## src/rtl/noc_inject_arbiter.sv

```systemverilog
// noc_inject_arbiter
// -----------------------------------------------------------------------------
// Shares one NoC injection channel between NumReq local requesters. Arbitration
// is round-robin and packet-locking: once a requester has presented a flit, it
// keeps the channel until the flit carrying req_last_i has been accepted. This
// means packets never interleave, and a stalled flit is never withdrawn.
//
// Optional feature: define NOC_INJECT_ARBITER_SPILL_EN to place a 2-entry
// spill register between the arbiter mux and the out_* ports. This adds one
// cycle of latency and breaks the out_ready_i -> req_ready_o path. Throughput
// stays at one flit per cycle.
//
// Ports:
//   clk_i, rst_i   clock, asynchronous active-high reset
//   req_valid_i    per-requester flit valid
//   req_ready_o    per-requester flit accepted
//   req_data_i     per-requester payload, requester k at [k*DataWidth +: DataWidth]
//   req_last_i     per-requester last-flit-of-packet marker
//   out_valid_o    injection flit valid
//   out_ready_i    injection channel ready
//   out_data_o     injected payload
//   out_last_o     injected last marker
//   out_idx_o      index of the requester owning the current flit
//   busy_o         high while a packet is in progress (LOCKED)
//   pkt_cnt_o      completed-packet counter, wraps at 2^32
// -----------------------------------------------------------------------------
module noc_inject_arbiter #(
    parameter int NumReq    = 4,
    parameter int DataWidth = 64,
    parameter int IdxWidth  = $clog2(NumReq)
) (
    input  logic                          clk_i,
    input  logic                          rst_i,
    input  logic [NumReq-1:0]             req_valid_i,
    output logic [NumReq-1:0]             req_ready_o,
    input  logic [NumReq*DataWidth-1:0]   req_data_i,
    input  logic [NumReq-1:0]             req_last_i,
    output logic                          out_valid_o,
    input  logic                          out_ready_i,
    output logic [DataWidth-1:0]          out_data_o,
    output logic                          out_last_o,
    output logic [IdxWidth-1:0]           out_idx_o,
    output logic                          busy_o,
    output logic [31:0]                   pkt_cnt_o
);

    typedef enum logic {IDLE, LOCKED} state_e;

    state_e                state_q;
    logic [IdxWidth-1:0]   rrPtr_q;
    logic [IdxWidth-1:0]   owner_q;
    logic [31:0]           pktCnt_q;

    logic                  found;
    logic [IdxWidth-1:0]   selIdle;
    logic [IdxWidth-1:0]   sel;
    logic                  grantEn;
    logic                  muxValid;
    logic [DataWidth-1:0]  muxData;
    logic                  muxLast;
    logic [IdxWidth-1:0]   muxIdx;
    logic                  inReady;
    logic                  fire;

    function automatic logic [IdxWidth-1:0] nextPtr(input logic [IdxWidth-1:0] p);
        return (int'(p) == NumReq - 1) ? '0 : p + 1'b1;
    endfunction

    // Round-robin search: first valid requester at or after rrPtr_q, wrapping.
    always_comb begin
        found   = 1'b0;
        selIdle = '0;
        for (int i = 0; i < NumReq; i++) begin
            int j;
            j = int'(rrPtr_q) + i;
            if (j >= NumReq) j = j - NumReq;
            if (!found && req_valid_i[j]) begin
                found   = 1'b1;
                selIdle = IdxWidth'(j);
            end
        end
    end

    // While LOCKED only the owner is muxed. Its valid may drop (bubble), but
    // the grant and its ready bit stay on the owner. Everything is forced to
    // zero while rst_i is high so outputs clear immediately on reset.
    always_comb begin
        sel      = (state_q == LOCKED) ? owner_q : selIdle;
        grantEn  = ((state_q == LOCKED) || found) && !rst_i;
        muxValid = grantEn && req_valid_i[sel];
        muxData  = muxValid ? req_data_i[int'(sel)*DataWidth +: DataWidth] : '0;
        muxLast  = muxValid && req_last_i[sel];
        muxIdx   = grantEn ? sel : '0;
    end

    assign fire        = muxValid && inReady;
    assign req_ready_o = grantEn ? (NumReq'(inReady) << sel) : '0;
    assign busy_o      = (state_q == LOCKED);
    assign pkt_cnt_o   = pktCnt_q;

    // Arbitration state. Any presented flit that does not complete a packet
    // (stalled, or accepted without last) freezes the grant on that requester.
    always_ff @(posedge clk_i or posedge rst_i) begin
        if (rst_i) begin
            state_q  <= IDLE;
            rrPtr_q  <= '0;
            owner_q  <= '0;
            pktCnt_q <= '0;
        end else begin
            case (state_q)
                IDLE: begin
                    if (found) begin
                        if (fire && req_last_i[selIdle]) begin
                            rrPtr_q  <= nextPtr(selIdle);
                            pktCnt_q <= pktCnt_q + 32'd1;
                        end else begin
                            state_q <= LOCKED;
                            owner_q <= selIdle;
                        end
                    end
                end
                LOCKED: begin
                    if (fire && req_last_i[owner_q]) begin
                        state_q  <= IDLE;
                        rrPtr_q  <= nextPtr(owner_q);
                        pktCnt_q <= pktCnt_q + 32'd1;
                    end
                end
                default: state_q <= IDLE;
            endcase
        end
    end

`ifdef NOC_INJECT_ARBITER_SPILL_EN
    localparam int SlotWidth = IdxWidth + 1 + DataWidth;

    logic [SlotWidth-1:0] slot_q [2];
    logic                 wrPtr_q;
    logic                 rdPtr_q;
    logic [1:0]           fill_q;
    logic                 pop;

    // Input-side ready depends only on registered fill level, so there is
    // no combinational path from out_ready_i to req_ready_o.
    assign inReady = (fill_q != 2'd2) && !rst_i;
    assign pop     = (fill_q != 2'd0) && out_ready_i;

    // Two-slot ring buffer; index, last and data travel together.
    always_ff @(posedge clk_i or posedge rst_i) begin
        if (rst_i) begin
            slot_q[0] <= '0;
            slot_q[1] <= '0;
            wrPtr_q   <= 1'b0;
            rdPtr_q   <= 1'b0;
            fill_q    <= 2'd0;
        end else begin
            if (fire) begin
                slot_q[wrPtr_q] <= {muxIdx, muxLast, muxData};
                wrPtr_q         <= ~wrPtr_q;
            end
            if (pop) rdPtr_q <= ~rdPtr_q;
            fill_q <= fill_q + 2'(fire) - 2'(pop);
        end
    end

    assign out_valid_o                          = (fill_q != 2'd0);
    assign {out_idx_o, out_last_o, out_data_o}  = slot_q[rdPtr_q];
`else
    assign inReady     = out_ready_i && !rst_i;
    assign out_valid_o = muxValid;
    assign out_data_o  = muxData;
    assign out_last_o  = muxLast;
    assign out_idx_o   = muxIdx;
`endif

endmodule
```

## config.mk

```make
export PLATFORM = ihp-sg13g2
export DESIGN_NAME = noc_inject_arbiter
export DESIGN_NICKNAME = d
export VERILOG_FILES = /design/src/rtl/noc_inject_arbiter.sv
export SDC_FILE = /design/constraint.sdc
export NUM_CORES = 1
export LEC_CHECK = 0
export BUFFER_PORTS_ARGS = -buffer_cell sg13g2_buf_1
export CAP_MARGIN = 25
export CORE_MARGIN = 20
export CORE_UTILIZATION = 38
export DETAILED_ROUTE_END_ITERATION = 8
export PLACE_DENSITY = 0.78
export SETUP_SLACK_MARGIN = 0.15
export SLEW_MARGIN = 20
export SYNTH_ARGS = -nofsm -noshare
export SYNTH_HDL_FRONTEND = slang
export SYNTH_SLANG_ARGS = --single-unit
```

## constraint.sdc

```tcl
create_clock -name clk_i -period 1.6 [get_ports clk_i]
set_input_delay 0.16 -clock clk_i [delete_from_list [all_inputs] [get_ports clk_i]]
set_output_delay 0.16 -clock clk_i [all_outputs]
set_load 0.02 [all_outputs]
```

==> results.json <==
{
  "ys_seq_area_frac": 0.269,
  "crit_fanout": 7,
  "clkTransAtPathRegs_ps": 40,
  "synth_area_leaders": "mux4_1, dfrbpq_1, nor2b_1",
  "cts_hold_buf": 0,
  "wl_metal4_mm": 6.14,
  "drt_iter0_markers": 578,
  "synth_warnings": 1,
  "clockRootBuffer": "buf_4",
  "max_stage_delay_ps": 210,
  "max_freq_ghz": 0.530,
  "cp.required_ps": 1440,
  "setup_viol": 109,
  "rows": 34,
  "synth_cell_types": 29,
  "maxCapViolations": 0,
  "overflow": 0,
  "placed_area_sq_um": 10400,
  "grt_pass1_vias": 5343,
  "dr_wl_metal3_mm": 15.4,
  "skew_ps": 5.58,
  "worstHoldPathType": "in2async",
  "grt_max_degree": 9,
  "vias": 5524,
  "place_hpwl_mm": 27.5,
  "tightest_slew_ps": 229,
  "worst_slack_ps": -286,
  "die_y_microns": 173,
  "grt_setup_unrepaired": "true",
  "avgSynthCellArea_sq_um": 20.2,
  "final_hold_viol_count": 0,
  "path_cells": "buf_2 -> o21ai_1 -> a221oi_1 -> buf_2 -> mux2_2 -> mux4_1 -> nand2_2 -> buf_8 -> buf_8 -> buf_16 -> nor2b_2 -> buf_2",
  "worst_setup_path_end_kind": "output port",
  "area_delta_synth_final_pct": 83.6,
  "cts_tree": "built",
  "arrival_ps": 1730,
  "drive_gt1_frac": 0.313,
  "violations": "negative setup slack",
  "drv_fanout": 0,
  "cts_buffers": 9,
  "startpoint_type": "register",
  "drt_drc_violations_left": 0,
  "port_buffers": 371,
  "min_period_over_period": 1.18,
  "cts_sinks": 37,
  "yosysTopAreaCellShare": 0.379,
  "synthCells": 334,
  "grtUsageTotal": 0.157,
  "ir_drop_mv": 8.02,
  "ant_nets": 0,
  "crit_type": "reg2out",
  "slew_headroom": 0.909,
  "fin_crit_ps": 1890,
  "die_w_microns": 173,
  "final_area_sq_um": 12400,
  "drt-wirelength-per-cell_microns": 48.8,
  "status": "finished, violations left",
  "grt_pass1_wl_mm": 49.8,
  "h-tree-depth": 3,
  "drv_slew": 0,
  "routed_wl_mm": 38.7,
  "tapCellCount": 0,
  "synth_seq_cells": 37,
  "p_leak_nw": 451,
  "initial_core_util": 0.394,
  "n_antenna_cell": 0,
  "wirelength_metal2_mm": 16.8,
  "insertion_delay_ps": 220,
  "syn_nets": 601,
  "crit_path_frequent_cell": "buf_2",
  "syn_area_sq_um": 6740,
  "io_pins": 372,
  "antenna_found_initial": 0,
  "gp_routability_congestion": 0.786,
  "layout.nets": 1055,
  "synth_area_leader_cell": "mux4_1",
  "die_area_sq_um": 30000,
  "synthFlopType": "dfrbpq_1",
  "setup_tns_ps": -22040,
  "critPathSlowestCell": "dfrbpq_2",
  "cts_buffer_depth": 2,
  "via_per_inst": 6.97,
  "powerDensity_nw_per_um2": 726,
  "yosys-top-cells-count": "mux4_1, nor2b_1, dfrbpq_1, xnor2_1, nand3_1",
  "first_pass_iters": 5,
  "core_area_sq_um": 17100
}
-- cell type report --
cell class / instances / area [sq um]
timing repair buffer: 475 / 5420
sequential: 37 / 1820
multi-input combinational: 255 / 4870
fill: 650 / 4720
inverter: 10 / 81.6
clock inverter: 3 / 16.3
clock buffer: 13 / 160
-- worst max-delay path, delay by kind of cell (launching register included) --
kind,cells,cell delay (ps)
buf+inv,6,610
compound gates,2,260
mux,2,260
flops,1,210
simple gates,2,150
-- layer usage --
layer | share of wire | track usage | up-vias
Metal1 | - | - | 2271
Metal2 | 0.43 | 0.372 | 2643
Metal3 | 0.40 | 0.223 | 566
Metal4 | 0.16 | 0.0566 | 44
Metal5 | 0.0093 | 0.000464 | -
-- logic make-up (layout without fill, tap and decap cells) --
group / after synthesis / in the layout / synth area share
AO/OA/AOI/OAI: 9 / 9 / 0.0140
XOR/XNOR: 34 / 34 / 0.0733
buffers and inverters: 42 / 501 / 0.0595
flip-flops: 37 / 37 / 0.269
multiplexers: 72 / 72 / 0.393
AND/OR/NAND/NOR: 140 / 140 / 0.192
-- repair_timing --
item,4_1_cts,5_1_grt
endpoints found under the setup margin,109,109
resized for setup,187,32
gates cloned,0,0
setup buffers,20,8
pin swaps,8,14
-- cells in the final DEF (no fill, tap or decap) --
cell / count
nand3_1: 19
buf_1: 341
nor4_2: 1
buf_16: 15
mux4_1: 67
a221oi_1: 1
nand2b_1: 1
xnor2_1: 32
nand4_1: 10
dfrbpq_2: 6
nor2b_1: 2
and3_2: 1
inv_2: 1
nor2_2: 3
a21oi_2: 1
a22oi_1: 1
o21ai_1: 3
nor4_1: 1
buf_2: 38
nor2_1: 5
inv_1: 10
nor3_2: 8
nand2_2: 10
and2_1: 7
and3_1: 2
dfrbpq_1: 31
and4_2: 1
and2_2: 1
and4_1: 1
xor2_1: 2
buf_8: 79
mux2_1: 4
nor2b_2: 65
nand2_1: 2
a21oi_1: 3
inv_8: 2
buf_4: 15
mux2_2: 1
-- final timing paths --
check                              startpoint        endpoint  slack (ps)  cells past startpoint
worst max-delay path               rrPtr_q[1]  out_data_o[44]        -290                     12
worst min-delay path                    rst_i      owner_q[1]         270                      2
worst max register to register     rrPtr_q[1]    pkt_cnt_o[3]        -260                     13
worst min register to register  pkt_cnt_o[31]   pkt_cnt_o[31]         280                      1
max in group asynchronous               rst_i   pkt_cnt_o[22]         800                      4
min in group clk_i              pkt_cnt_o[31]   pkt_cnt_o[31]         280                      1
-- power breakdown --
part           internal, W  switching [W]
Sequential         0.00139      0.0000868
Clock             0.000240       0.000217
Combinational      0.00451        0.00254
Total              0.00614        0.00284
-- stage by stage --
step	util	power, W	cells	worst slack (ps)	hold WS, ps
global placement	0.607	0.00654	749	-121	268
CTS	0.704	0.00844	785	-209	266
finish	0.724	0.00898	793	-286	273
detailed placement	0.607	0.00668	749	-198	276
floorplan	-	0.00533	334	59.8	270
global route	0.724	0.00916	793	-375	273
-- state kept, by name, summed over array words and instances (netlist names) --
| register | flops |
|---|---|
| busy_o | 1 |
| owner_q | 2 |
| pkt_cnt_o | 32 |
| rrPtr_q | 2 |
Power figures use the tool's default switching activity.
